$ cat config.mk
export PLATFORM = ihp-sg13g2
export DESIGN_NAME = lut_decoder_stim_gen
export DESIGN_NICKNAME = d
export VERILOG_FILES = /design/src/rtl/lut_decoder_pkg.sv /design/src/rtl/lut_decoder_digit_cnt.sv /design/src/rtl/lut_decoder_stim_gen.sv
export SDC_FILE = /design/constraint.sdc
export NUM_CORES = 1
export LEC_CHECK = 0
export BUFFER_PORTS_ARGS = -buffer_cell sg13g2_buf_2
export CAP_MARGIN = 20
export CORE_ASPECT_RATIO = 2
export CORE_MARGIN = 18
export CORE_UTILIZATION = 35
export CTS_CLUSTER_DIAMETER = 50
export DETAILED_ROUTE_END_ITERATION = 10
export SLEW_MARGIN = 20
export SYNTH_ARGS = -nofsm -noshare
export SYNTH_HDL_FRONTEND = slang
export SYNTH_SLANG_ARGS = --single-unit
$ cat constraint.sdc
create_clock -name clk -period 1.4 [get_ports clk]
set_input_delay 0.28 -clock clk [delete_from_list [all_inputs] [get_ports clk]]
set_output_delay 0.28 -clock clk [all_outputs]
set_load 0.02 [all_outputs]
$ cat src/rtl/lut_decoder_pkg.sv
// Shared definitions for the LUT decoder stimulus generator: signed-digit codes,
// default format count and FSM state codes.
package lut_decoder_pkg;

    localparam int unsigned NUM_FMT_DEF = 3;
    localparam int unsigned DIG_W       = 2;

    localparam logic [DIG_W-1:0] DIG_ZERO = 2'b00;
    localparam logic [DIG_W-1:0] DIG_POS  = 2'b01;
    localparam logic [DIG_W-1:0] DIG_NEG  = 2'b11;

    typedef enum logic [1:0] {
        ST_IDLE = 2'd0,
        ST_RUN  = 2'd1,
        ST_DONE = 2'd2
    } state_t;

    // Sweep order of a signed digit is 0, +1, -1; the unused code 2'b10 folds back to 0.
    function automatic logic [DIG_W-1:0] next_digit(input logic [DIG_W-1:0] d);
        logic [DIG_W-1:0] nd;
        case (d)
            DIG_ZERO: nd = DIG_POS;
            DIG_POS:  nd = DIG_NEG;
            default:  nd = DIG_ZERO;
        endcase
        return nd;
    endfunction

endpackage

$ cat src/rtl/lut_decoder_digit_cnt.sv
// Three-value signed-digit counter (0, +1, -1) with a carry-out on the -1 -> 0 wrap.
module lut_decoder_digit_cnt
    import lut_decoder_pkg::*;
(
    input  logic             clk,
    input  logic             arst,
    input  logic             i_clr,
    input  logic             i_inc,
    output logic [DIG_W-1:0] o_value,
    output logic             o_carry_c
);

    logic [DIG_W-1:0] r_value;

    always_ff @(posedge clk or posedge arst) begin
        if (arst) begin
            r_value <= DIG_ZERO;
        end else if (i_clr) begin
            r_value <= DIG_ZERO;
        end else if (i_inc) begin
            r_value <= next_digit(r_value);
        end
    end

    assign o_value   = r_value;
    assign o_carry_c = i_inc && (r_value == DIG_NEG);

endmodule

$ cat src/rtl/lut_decoder_stim_gen.sv
// Stimulus sweep generator: walks mode/format/n/d_x/d_y in nested order and
// issues one vector per enabled RUN cycle on registered outputs.
module lut_decoder_stim_gen
    import lut_decoder_pkg::*;
#(
    parameter int unsigned LOG2N   = 6,
    parameter int unsigned WC      = 16,
    parameter int unsigned NUM_FMT = NUM_FMT_DEF
) (
    input  logic             clk,
    input  logic             arst,
    input  logic             srst,
    input  logic             enable,
    input  logic             start,
    input  logic [LOG2N-1:0] cfg_n_max,
    output logic             tb_mode,
    output logic [1:0]       tb_format,
    output logic [LOG2N-1:0] tb_n,
    output logic [1:0]       tb_d_x_n,
    output logic [1:0]       tb_d_y_n,
    output logic             valid,
    output logic             busy,
    output logic             done,
    output logic [WC-1:0]    vec_cnt
);

    localparam logic [1:0] FMT_LAST = 2'(NUM_FMT - 1);

    state_t r_state;
    state_t w_state_nxt;
    logic   w_clr;
    logic   w_issue;

    // Sweep position: the vector that will be issued next.
    logic             r_mode;
    logic [1:0]       r_fmt;
    logic [LOG2N-1:0] r_n;
    logic [LOG2N-1:0] r_n_max;
    logic [1:0]       w_dx;
    logic [1:0]       w_dy;
    logic             w_y_carry;
    logic             w_x_carry;
    logic             w_n_carry;
    logic             w_fmt_carry;
    logic             w_mode_carry;

    // Registered outputs and end-of-sweep flag.
    logic             r_last;
    logic             r_valid;
    logic             r_tb_mode;
    logic [1:0]       r_tb_format;
    logic [LOG2N-1:0] r_tb_n;
    logic [1:0]       r_tb_d_x_n;
    logic [1:0]       r_tb_d_y_n;
    logic [WC-1:0]    r_vec_cnt;

    always_ff @(posedge clk or posedge arst) begin
        if (arst) begin
            r_state <= ST_IDLE;
        end else begin
            r_state <= w_state_nxt;
        end
    end

    // srst outranks start/enable; start is only honoured outside RUN.
    always_comb begin
        w_state_nxt = r_state;
        w_clr       = 1'b0;
        w_issue     = 1'b0;
        if (srst) begin
            w_state_nxt = ST_IDLE;
            w_clr       = 1'b1;
        end else begin
            case (r_state)
                ST_IDLE, ST_DONE: begin
                    if (start) begin
                        w_state_nxt = ST_RUN;
                        w_clr       = 1'b1;
                    end
                end
                ST_RUN: begin
                    if (r_last) begin
                        w_state_nxt = ST_DONE;
                    end else if (enable) begin
                        w_issue = 1'b1;
                    end
                end
                default: w_state_nxt = ST_IDLE;
            endcase
        end
    end

    lut_decoder_digit_cnt u_dy (
        .clk       (clk),
        .arst      (arst),
        .i_clr     (w_clr),
        .i_inc     (w_issue),
        .o_value   (w_dy),
        .o_carry_c (w_y_carry)
    );

    lut_decoder_digit_cnt u_dx (
        .clk       (clk),
        .arst      (arst),
        .i_clr     (w_clr),
        .i_inc     (w_y_carry),
        .o_value   (w_dx),
        .o_carry_c (w_x_carry)
    );

    assign w_n_carry    = w_x_carry && (r_n == r_n_max);
    assign w_fmt_carry  = w_n_carry && (r_fmt == FMT_LAST);
    assign w_mode_carry = w_fmt_carry && r_mode;

    always_ff @(posedge clk or posedge arst) begin
        if (arst) begin
            r_mode      <= 1'b0;
            r_fmt       <= 2'd0;
            r_n         <= '0;
            r_n_max     <= '0;
            r_last      <= 1'b0;
            r_valid     <= 1'b0;
            r_tb_mode   <= 1'b0;
            r_tb_format <= 2'd0;
            r_tb_n      <= '0;
            r_tb_d_x_n  <= DIG_ZERO;
            r_tb_d_y_n  <= DIG_ZERO;
            r_vec_cnt   <= '0;
        end else if (w_clr) begin
            r_mode      <= 1'b0;
            r_fmt       <= 2'd0;
            r_n         <= '0;
            r_n_max     <= srst ? '0 : cfg_n_max;
            r_last      <= 1'b0;
            r_valid     <= 1'b0;
            r_tb_mode   <= 1'b0;
            r_tb_format <= 2'd0;
            r_tb_n      <= '0;
            r_tb_d_x_n  <= DIG_ZERO;
            r_tb_d_y_n  <= DIG_ZERO;
            r_vec_cnt   <= '0;
        end else begin
            r_valid <= w_issue;
            if (w_issue) begin
                r_tb_mode   <= r_mode;
                r_tb_format <= r_fmt;
                r_tb_n      <= r_n;
                r_tb_d_x_n  <= w_dx;
                r_tb_d_y_n  <= w_dy;
                r_last      <= w_mode_carry;
                if (r_vec_cnt != '1) begin
                    r_vec_cnt <= r_vec_cnt + WC'(1);
                end
            end
            if (w_x_carry) begin
                r_n <= w_n_carry ? '0 : r_n + LOG2N'(1);
            end
            if (w_n_carry) begin
                r_fmt <= w_fmt_carry ? 2'd0 : r_fmt + 2'd1;
            end
            if (w_fmt_carry) begin
                r_mode <= ~r_mode;
            end
        end
    end

    assign tb_mode   = r_tb_mode;
    assign tb_format = r_tb_format;
    assign tb_n      = r_tb_n;
    assign tb_d_x_n  = r_tb_d_x_n;
    assign tb_d_y_n  = r_tb_d_y_n;
    assign valid     = r_valid;
    assign busy      = (r_state == ST_RUN);
    assign done      = (r_state == ST_DONE);
    assign vec_cnt   = r_vec_cnt;

endmodule

# ---- Word level (Yosys, flattened, before mapping)
# Cells that the tools add are included.
dict set report totals {
  reg_bits 52
  input_bits 11
  output_inout_bits 32
  word_cells 89
}
dict set report op_classes {
  n_addsub 3
  eq_ne 11
  muxes 42
  bitwise 1
  reduce_logical 17
}
# op count
set ops {}
lappend ops {{16-bit 2-to-1 mux} 3}
lappend ops {{6-bit 2-to-1 mux} 6}
lappend ops {{2-bit 2-to-1 mux} 16}
lappend ops {{16-bit by 1-bit adder with 16-bit output (second input constant)} 1}
lappend ops {{16-bit inequality test (second input constant)} 1}
lappend ops {{1-bit 2-to-1 mux} 14}
lappend ops {{2-bit one-hot mux with 2 select lines} 3}
lappend ops {{2-bit nonzero test} 6}
lappend ops {{2-bit equality test (second input constant)} 4}
lappend ops {{6-bit by 1-bit adder with 6-bit output (second input constant)} 1}
lappend ops {{2-bit by 1-bit equality test with 1-bit output (second input constant)} 3}
lappend ops {{6-bit equality test} 1}
lappend ops {{2-bit zero test} 3}
lappend ops {{1-bit logical AND} 5}
lappend ops {{2-bit AND reduction} 2}
lappend ops {{3-bit by 2-bit inequality test with 1-bit output (second input constant)} 1}
lappend ops {{3-bit inequality test (second input constant)} 1}
lappend ops {{2-bit by 1-bit adder with 2-bit output (second input constant)} 1}
lappend ops {{2-bit OR reduction} 1}
lappend ops {{1-bit inverter} 1}

# ---- Longest topological paths before layout
# Gate-level depths: netlist of the first run.
dict set report depth {
  word_depth 11
  mapped_depth 7
  depth_no_buf 6
}

# ---- By module
# A second synthesis of the first run with hierarchy kept.
dict set report hier_totals {
  hier_cells 278
  area_unflattened_um2 4621.2
}
# mod instances cells_per_inst area_each_um2 seq_area_each_um2
set modules_own_cells {}
lappend modules_own_cells {lut_decoder_stim_gen 1 258 4272.8 2351.5}
lappend modules_own_cells {lut_decoder_digit_cnt 2 10 174.2 98.0}

# ---- Worst setup path after synthesis of the first run
# OpenSTA, ideal clock, no wires.
dict set report synth_timing {
  path_type {reg2reg}
  from {register r_vec_cnt[5] (netlist: vec_cnt[5])}
  to {register r_vec_cnt[6] (netlist: vec_cnt[6])}
  setup_ns 0.119
  arrival_ns 1.162
  t_required_ns 1.281
  setup_slack_ns 0.119
  stages_incl_launch_ff 7
  path_buffers 1
  synth_period_minus_slack_ns 1.281
  cell_sequence {dfrbpq_1 > nand4_1 > or4_1 > buf_1 > nand2_2 > mux2_1 > a21o_1}
}
dict set report synth_via {
  elab_chain_len 4
  word_cells_on_any_way 7
  classes_between {1 x add/sub; 1 x eq/ne; 3 x mux; 2 x reduce/logical}
}
# item line
set synth_lines {}
lappend synth_lines {{from (decl)} lut_decoder_stim_gen.sv:55} ;# logic [WC-1:0] r_vec_cnt;
lappend synth_lines {{from (signal assigned)} lut_decoder_stim_gen.sv:152} ;# r_vec_cnt <= r_vec_cnt + WC'(1);
lappend synth_lines {{16-bit by 1-bit adder with 16-bit output} lut_decoder_stim_gen.sv:152}
lappend synth_lines {{16-bit 2-to-1 mux} lut_decoder_stim_gen.sv:151} ;# if (r_vec_cnt != '1) begin
lappend synth_lines {{16-bit 2-to-1 mux} lut_decoder_stim_gen.sv:144} ;# if (w_issue) begin
lappend synth_lines {{16-bit 2-to-1 mux} lut_decoder_stim_gen.sv:129} ;# end else if (w_clr) begin
# Several ways; a longest one is shown, not always the timed one. The select of a mux whose other input is x is not followed.
# A chain may end at the register's enable or synchronous reset.

# ---- Final worst setup path of the first run
dict set report layout_timing {
  from {register r_vec_cnt[6] (netlist: vec_cnt[6])}
  to {register r_vec_cnt[7] (netlist: vec_cnt[7])}
}
# Same word-level chain as after synthesis.

==> results of run 1 <==
kinds of logic after synthesis:
family,after synthesis,share of synthesized area
xor+xnor,9,0.0277
flops,52,0.541
simple gates,125,0.240
compound gates,69,0.137
mux,3,0.0116
buf+inv,33,0.0435
sequential cells by signal (all words and copies together), names as in the netlist:
signal / count
valid: 1
r_n: 6
tb_format: 2
r_mode: 1
r_n_max: 6
tb_d_x_n: 2
r_state: 2
vec_cnt: 16
u_dx.o_value: 2
tb_mode: 1
r_last: 1
tb_d_y_n: 2
r_fmt: 2
tb_n: 6
u_dy.o_value: 2
cell usage after synthesis:
library cell,n
dfrbpq_1,52
o21ai_1,41
nand2_1,40
nand3_1,28
a21oi_1,22
inv_1,20
nor2_1,15
buf_1,11
nand4_1,8
xor2_1,8
nor3_1,6
nand2b_1,4
nor4_1,4
a21o_1,3
mux2_1,3
nand3b_1,3
or2_1,3
or3_1,3
a22oi_1,2
and3_1,2
nand2b_2,2
nor2b_1,2
nor4_2,2
a21oi_2,1
and2_1,1
buf_2,1
inv_2,1
nand2_2,1
or4_1,1
xnor2_1,1
power by group through the flow:
stage	combinational [mW]	sequential, mW	clock [mW]
3_3_place_gp	0.145	2.05	0
6_report	0.146	2.03	0.849
3_5_place_dp	0.147	2.05	0
2_1_floorplan	0.0829	2.05	0
5_1_grt	0.164	2.03	0.937
4_1_cts	0.148	2.03	0.875
worst reg2reg max path, delay by kind of cell, from the launching register on:
| kind | cells | stage delay [ps] |
|---|---|---|
| compound gates | 1 | 60 |
| buf+inv | 1 | 130 |
| flops | 1 | 240 |
| simple gates | 4 | 740 |
final cells by class:
class                      instances  area (um2)  share of cell area
timing repair buffer              85         746               0.133
clock buffer                       9         212              0.0379
multi-input combinational        206        1960               0.350
sequential                        52        2550               0.455
inverter                          21         116              0.0207
clock inverter                     4        21.8             0.00389
worst max-delay path by stage:
stage | startpoint | to | slack [ps] | cells after the start
finish | vec_cnt[6]$_DFFE_PP0P_ | vec_cnt[7]$_DFFE_PP0P_ | 100 | 6
global route | vec_cnt[1]$_DFFE_PP0P_ | vec_cnt[12]$_DFFE_PP0P_ | 3 | 6
CTS | vec_cnt[2]$_DFFE_PP0P_ | vec_cnt[7]$_DFFE_PP0P_ | 90 | 6
detailed placement | srst | r_n[1]$_DFFE_PP0P_ | 40 | 7
global placement | srst | r_fmt[1]$_DFFE_PP0P_ | 60 | 7
floorplan | arst | r_fmt[0]$_DFFE_PP0P_ | 2 | 1
metrics by stage:
stage / util / worst slack, ps / cells / hold slack (ps) / area (um2)
floorplan: - / 1.97 / 291 / 283 / 4710
global placement: 0.405 / 60.4 / 364 / 279 / 5370
detailed placement: 0.405 / 39.1 / 364 / 282 / 5370
CTS: 0.422 / 86.3 / 377 / 227 / 5600
global route: 0.422 / 2.92 / 377 / 221 / 5600
finish: 0.422 / 96.8 / 377 / 236 / 5600
metal layers:
| layer | GRT usage | part of all wire | vias to the layer above |
|---|---|---|---|
| Metal1 | - | - | 1228 |
| Metal2 | 0.170 | 0.62 | 972 |
| Metal3 | 0.0669 | 0.35 | 39 |
| Metal4 | 0.00224 | 0.028 | 0 |
| Metal5 | 0 | 0 | - |
==> reports/metrics.csv, run 1 <==
metric;value;unit
cts repair resizes;0;
WP data required;1440;ps
Finish-stage setup viols;0;
warnings from Yosys;1;
Remaining Overflow, GRT;0;
post-synthesis area per instance;16.2;um2
Metal3 WL;3180;um
Sink Count;52;
r2r setup slk;100;ps
most frequent cells in the layout;dfrbpq_1, buf_2, o21ai_1;
H-tree depth;3;
Yosys reg bits;52;
Critical Path Sink Type;flip-flop;
f_max;0.767;GHz
die area;0.0236;mm2
Mapped Nets;302;
slew margin rel.;0.886;
Final nets;386;
CP bufs+invs;1;
vias in the first global route;2184;
Rows;43;
via count;2239;
root buf cell;buf_8;
Mapped Area;0.00471;mm2
Die Wd;118;um
maximum vdd drop;3.17;mV
cell depth of the worst flop-to-flop path;6;
DPL Wire Length;7280;um
share of power burned in registers;0.671;
cts hold-fix bufs;0;
final setup TNS;0;ps
fin crit share;0.931;
starting density of the core;0.355;
CP Cell Sequence;nand4_1 -> or4_1 -> nand2_2 -> buf_2 -> nand3_1 -> o21ai_1;
Initial DRC Count;172;
IO Pins;43;
Post-CTS Setup Bufs;0;
FF-to-FF Start;vec_cnt[6]$_DFFE_PP0P_;
slew at the pin closest to its max-slew limit;286;ps
core area;0.0133;mm2
Final Hold Viols;0;
worst skew pair latency;180;ps
initial antenna violation count;0;
Max Cap Viol;0;
DRC viols;0;
first-pass GRT wire length;14400;um
worst min path class;primary input to flip-flop;
CTS tree;built;
switching pwr;464;uW
PortBufs;42;
# Taps;0;
Pre-Repair DR Iteration Count;4;
reg2reg end;vec_cnt[7]$_DFFE_PP0P_;
clock network power share;0.280;
switching portion of total power;0.153;
largest cells by area after synthesis;dfrbpq_1, o21ai_1, nand2_1;
commonest non-fill, non-tap cell in the layout;dfrbpq_1;
hold_sp;srst;
drt via density;5.94;
Routed Antenna Nets;0;
Tot Pwr;3.03;mW
wire length on Metal2;5560;um
max incr delay on CP;350;ps
GP Congestion;0.471;
Worst setup SP type;flip-flop;
outcome;finished, final reports clean;
post-synthesis cell count;291;
clock-pin slew on the worst setup and hold paths;30;ps
total track usage;0.0561;
largest net degree at the start of global routing;9;
P per Cell Area;540;mW/mm2
WL final;8990;um
sink of the worst hold path;r_state[0]$_DFFE_PP0P_;
Worst path slowest cell;or4_1;
Metal4 WL;254;um
Internal Pwr Total;2.56;mW
Synth top area share;0.541;
Combinational Power Share;0.048;
Leakage;497;nW
post-detailed-route wirelength per cell;23.9;um
pins over their slew limit;0;
RSZ-0062 raised after global routing;false;
share of layout cells above drive strength 1;0.180;
final-layout fill cell count;853;
critical path's top delay family;simple AND/OR/NAND/NOR gates;
TritonCTS buffer count;9;
fin crit period;1300;ps
Critical Path AT;1350;ps
clock skew;5.39;ps
Hold Crit Depth;2;
DIE HEIGHT;200;um
CP Class;flip-flop to flip-flop;
library cells used by synthesis;30;
number of inserted diodes;0;
Layout area overhead;18.9;%
register area share after synthesis;0.541;
critical-path maximum fanout;6;
cell taking the most area after synthesis;dfrbpq_1;
max-fanout violation count;0;
maximum buffer depth of the clock tree;2;
(Power assumes the default switching activity.)
==> inputs of run 2 (changes only) <==
- BUFFER_PORTS_ARGS: -buffer_cell sg13g2_buf_2 -> -buffer_cell sg13g2_buf_4
==> run 2 against run 1 <==
Effect of this change:
- clock power down 1%
- global-route usage up 0.34 points
- flip-flop and latch count unchanged
- largest cell class unchanged
- critical path type unchanged
==> reports/metrics.csv, run 2 (synthesis gave the netlist of run 1 again) <==
metric;value;unit;change
outcome;finished, final reports clean;;
fin crit share;0.926;;-0.00518
Remaining Overflow, GRT;0;;unchanged
die area;0.0236;mm2;unchanged
Worst setup SP type;flip-flop;;
Final nets;387;;+0.26%
final-layout fill cell count;834;;-2.2%
slew margin rel.;0.869;;-0.0172
most frequent cells in the layout;dfrbpq_1, buf_4, o21ai_1;;
Initial DRC Count;152;;-12%
Leakage;490;nW;-1.4%
cell area after layout;0.00584;mm2;+4.2%
commonest non-fill, non-tap cell in the layout;dfrbpq_1;;
final setup TNS;0;ps;unchanged
via count;2318;;+3.5%
Fin Hold WS;243;ps;+7.04 ps
CP Cell Sequence;nand4_1 -> buf_2 -> or4_1 -> a21oi_2 -> buf_1 -> a21oi_1 -> o21ai_1;;
Critical Path AT;1340;ps;about the same
Finish-stage setup viols;0;;unchanged
max reg flops;16;;unchanged
CTS tree;built;;
slew at the pin closest to its max-slew limit;329;ps;+43.1 ps
Metal4 WL;204;um;-20%
pins over their slew limit;0;;unchanged
GP Congestion;0.467;;-0.81%
Pre-Repair DR Iteration Count;4;;unchanged
number of inserted diodes;0;;unchanged
dpl ws;58.3;ps;+19.2 ps
total track usage;0.0595;;+0.00340
initial antenna violation count;0;;unchanged
Final Hold Viols;0;;unchanged
WP data required;1440;ps;about the same
P per Cell Area;519;mW/mm2;-4.0%
worst skew pair latency;180;ps;about the same
drt via density;6.13;;+3.3%
root buf cell;buf_8;;
DPL Wire Length;7640;um;+4.9%
DRC viols;0;;unchanged
CP Class;flip-flop to flip-flop;;
PortBufs;42;;unchanged
max-fanout violation count;0;;unchanged
WL final;9530;um;+6.0%
share of layout cells above drive strength 1;0.177;;-0.00312
H-tree depth;3;;unchanged
DIE HEIGHT;200;um;unchanged
Rows;43;;unchanged
Tot Pwr;3.03;mW;about the same
placed instance area;0.00559;mm2;+4.2%
Sink Count;52;;unchanged
max incr delay on CP;250;ps;-100 ps
IO Pins;43;;unchanged
core area;0.0133;mm2;unchanged
largest net degree at the start of global routing;9;;unchanged
r2r setup slk;100;ps;about the same
Metal3 WL;3280;um;+3.1%
clock skew;2.79;ps;-2.60 ps
post-detailed-route wirelength per cell;25.2;um;+5.7%
maximum buffer depth of the clock tree;2;;unchanged
Die Wd;118;um;unchanged
Critical Path Sink Type;flip-flop;;
Worst path slowest cell;or4_1;;
first-pass GRT wire length;15300;um;+6.7%
critical-path maximum fanout;5;;-1
clock-pin slew on the worst setup and hold paths;30;ps;about the same
final worst setup slack;104;ps;+7.25 ps
starting density of the core;0.355;;unchanged
CP bufs+invs;2;;+1
critical path's top delay family;simple AND/OR/NAND/NOR gates;;
# Taps;0;;unchanged
worst min path class;primary input to flip-flop;;
f_max;0.772;GHz;+0.56%
maximum vdd drop;4.84;mV;+53%
Routed Antenna Nets;0;;unchanged
Layout area overhead;23.9;%;
Max Cap Viol;0;;unchanged
RSZ-0062 raised after global routing;false;;
wire length on Metal2;6050;um;+8.8%
vias in the first global route;2335;;+6.9%
TritonCTS buffer count;9;;unchanged
fin crit period;1300;ps;-7.25 ps
==> run 2: cell count changes in the layout (fill, tap and decap cells not counted) <==
cell / previous run / this run
dfrbpq_1: 52 / 51
buf_4: 1 / 43
buf_1: 33 / 36
dfrbpq_2: 0 / 1
buf_2: 49 / 5
==> run 2: repair_timing <==
item,in CTS,in global routing
endpoints found under the hold margin,0,0
hold buffers,0,0
setup endpoints to repair,0,2
setup buffers,0,1
gates resized for setup,0,1
==> run 2: worst paths after layout <==
check	cells after the start	endpoint	startpoint
max	7	vec_cnt[3]$_DFFE_PP0P_	vec_cnt[7]$_DFFE_PP0P_
min	2	r_state[0]$_DFFE_PP0P_	srst
max reg2reg	7	vec_cnt[3]$_DFFE_PP0P_	vec_cnt[7]$_DFFE_PP0P_
min reg2reg	2	tb_n[3]$_DFFE_PP0P_	tb_n[3]$_DFFE_PP0P_
max in group asynchronous	4	tb_format[0]$_DFFE_PP0P_	arst
min in group asynchronous	2	vec_cnt[2]$_DFFE_PP0P_	arst
==> run 2: worst reg2reg max path, stage delays in order, from the launching register on <==
cell and delay, ps:
dfrbpq_1 230, nand4_1 150, buf_2 130, or4_1 250
a21oi_2 100, buf_1 150, a21oi_1 60, o21ai_1 90
==> run 2: routing by layer <==
layer | track usage | part of all wire | vias up
Metal1 | - | - | 1221
Metal3 | 0.0702 | 0.34 | 43
Metal4 | 0 | 0.021 | 0
Metal2 | 0.183 | 0.63 | 1054
Metal5 | 0 | 0 | -
==> run 2: area by class of cell <==
cell class | count | area (um2) | share of cell area
sequential | 52 | 2550 | 0.437
timing repair buffer | 86 | 978 | 0.168
multi-input combinational | 206 | 1960 | 0.336
clock inverter | 4 | 21.8 | 0.00373
inverter | 21 | 116 | 0.0199
clock buffer | 9 | 212 | 0.0364
==> run 2: power by group <==
| part | switching (mW) | internal, mW |
|---|---|---|
| clock network | 0.358 | 0.482 |
| registers | 0.00686 | 2.03 |
| logic | 0.0937 | 0.0611 |
==> run 2: per-stage QoR <==
step	instances	utilization
after detailed placement	364	0.422
after global placement	364	0.422
after floorplan	291	-
after CTS	377	0.439
final	378	0.440
after global routing	378	0.440
==> inputs of run 3 (changes only) <==
- PLACE_DENSITY: not set -> 0.56
==> run 3 against run 2 <==
Effect of this change:
- final area increased by 0.87%
- hold slack got worse by 10 ps
- first-iteration DRC count decreased by 30%
- largest cell class unchanged
- sequential share of layout area decreased by 0.41 points
- global-route usage increased by 0.18 points
- critical path type unchanged
==> reports/metrics.csv, run 3 (synthesis gave the netlist of run 1 again) <==
metric;value;unit;change
WL final;9950;um;+4.4%
Routed Antenna Nets;0;;unchanged
pins over their slew limit;0;;unchanged
DRC viols;0;;unchanged
slew at the pin closest to its max-slew limit;291;ps;-38.3 ps
Multi-input gate area;0.00196;mm2;unchanged
maximum vdd drop;4.12;mV;-15%
core area;0.0133;mm2;unchanged
Register Area;0.00255;mm2;about the same
Layout area overhead;25.0;%;
GP Congestion;0.483;;+3.4%
root buf cell;buf_8;;
clock skew;4.34;ps;+1.56 ps
total track usage;0.0613;;+0.00183
Hold Crit Depth;2;;unchanged
Initial DRC Count;107;;-30%
r2r setup slk;80;ps;-30 ps
number of inserted diodes;0;;unchanged
via count;2312;;-0.26%
Pre-Repair DR Iteration Count;4;;unchanged
CP Class;flip-flop to flip-flop;;
P per Cell Area;516;mW/mm2;-0.48%
sink of the worst hold path;r_state[0]$_DFFE_PP0P_;;
outcome;finished, final reports clean;;
maximum buffer depth of the clock tree;2;;unchanged
commonest non-fill, non-tap cell in the layout;dfrbpq_1;;
Die Wd;118;um;unchanged
Leakage;484;nW;-1.3%
Final nets;398;;+2.8%
max reg flops;16;;unchanged
max incr delay on CP;260;ps;about the same
post-detailed-route wirelength per cell;25.6;um;+1.5%
Critical Path Sink Type;flip-flop;;
max-fanout violation count;0;;unchanged
PortBufs;42;;unchanged
share of layout cells above drive strength 1;0.172;;-0.00501
worst skew pair latency;180;ps;about the same
cell depth of the worst flop-to-flop path;6;;-1
final setup TNS;0;ps;unchanged
Remaining Overflow, GRT;0;;unchanged
RSZ-0062 raised after global routing;true;;
IO Pins;43;;unchanged
initial antenna violation count;0;;unchanged
Worst setup SP type;flip-flop;;
die area;0.0236;mm2;unchanged
reg2reg end;vec_cnt[6]$_DFFE_PP0P_;;
CP Cell Sequence;buf_1 -> nand3_1 -> nor2_1 -> nand2_1 -> mux2_1 -> a21o_1;;
Critical Path AT;1390;ps;+50 ps
f_max;0.756;GHz;-2.1%
cell area after layout;0.00589;mm2;+0.87%
first-pass GRT wire length;15500;um;+0.75%
TritonCTS buffer count;9;;unchanged
starting density of the core;0.355;;unchanged
Rows;43;;unchanged
cts repair resizes;0;;unchanged
placed instance area;0.00565;mm2;+0.97%
largest net degree at the start of global routing;9;;unchanged
clock-pin slew on the worst setup and hold paths;30;ps;about the same
Max Cap Viol;0;;unchanged
fin crit period;1320;ps;+27.6 ps
most frequent cells in the layout;dfrbpq_1, buf_1, buf_4;;
hold_sp;srst;;
FF-to-FF Start;vec_cnt[0]$_DFFE_PP0P_;;
DPL Wire Length;8090;um;+6.0%
Final Hold Viols;0;;unchanged
vias in the first global route;2266;;-3.0%
slew margin rel.;0.884;;+0.0153
final-layout fill cell count;850;;+1.9%
fin crit share;0.945;;+0.0197
Worst path slowest cell;nor2_1;;
H-tree depth;3;;unchanged
WP data required;1470;ps;+30 ps
critical-path maximum fanout;6;;+1
worst min path class;primary input to flip-flop;;
DIE HEIGHT;200;um;unchanged
CTS tree;built;;
drt via density;5.94;;-3.1%
Sink Count;52;;unchanged
# Taps;0;;unchanged
Finish-stage setup viols;0;;unchanged
## run 3: cell count changes in the layout (fill, tap and decap cells not counted)
cell	delta
buf_1	+10
buf_2	+3
buf_8	-2
dfrbpq_1	+1
dfrbpq_2	-1
## run 3: worst max-delay path by stage
stage	from	endpoint	slack (ps)	depth (start not counted)
2_1_floorplan	arst	r_fmt[0]$_DFFE_PP0P_	2	1
3_3_place_gp	srst	tb_n[3]$_DFFE_PP0P_	130	8
3_5_place_dp	srst	tb_n[0]$_DFFE_PP0P_	100	8
4_1_cts	vec_cnt[2]$_DFFE_PP0P_	vec_cnt[2]$_DFFE_PP0P_	90	6
5_1_grt	vec_cnt[0]$_DFFE_PP0P_	vec_cnt[9]$_DFFE_PP0P_	-30	6
6_report	vec_cnt[0]$_DFFE_PP0P_	vec_cnt[6]$_DFFE_PP0P_	80	6
## run 3: layout make-up
cell class / count / share of cell area
clock buffer: 9 / 0.0361
sequential: 52 / 0.433
multi-input combinational: 206 / 0.333
clock inverter: 4 / 0.00370
timing repair buffer: 97 / 0.175
inverter: 21 / 0.0197
## run 3: critical path, delay by kind of cell (launching register included)
| family | cells | cell delay (ps) |
|---|---|---|
| buffers and inverters | 1 | 150 |
| AOI/OAI and AO/OA | 1 | 110 |
| DFF | 1 | 190 |
| muxes | 1 | 130 |
| and+or+nand+nor | 3 | 620 |
## run 3: power breakdown
part / switching (mW) / internal, mW
Sequential: 0.00611 / 2.03
Combinational: 0.0957 / 0.0592
Clock: 0.371 / 0.482
## run 3: routing by layer
metal   vias up  track usage  wire, um
Metal1     1250            -         -
Metal2     1031        0.186      6220
Metal3       31       0.0745      3560
Metal4        0            0       175
Metal5        -            0         0
## run 3: stage by stage
stage | worst slack (ps) | total power, mW | instances | hold slack (ps) | util
final | 76.4 | 3.04 | 389 | 232 | 0.444
after global routing | -29.4 | 3.13 | 389 | 216 | 0.444
after CTS | 85.3 | 3.06 | 388 | 222 | 0.443
after detailed placement | 98.3 | 2.21 | 375 | 288 | 0.426
after global placement | 133 | 2.21 | 375 | 284 | 0.426
after floorplan | 1.97 | 2.14 | 291 | 283 | -
## run 3: repair_timing
| action | CTS | global route |
|---|---|---|
| setup endpoints to repair | 0 | 3 |
| hold buffers | 0 | 0 |
| setup buffers | 0 | 1 |
| hold endpoints to repair | 0 | 0 |
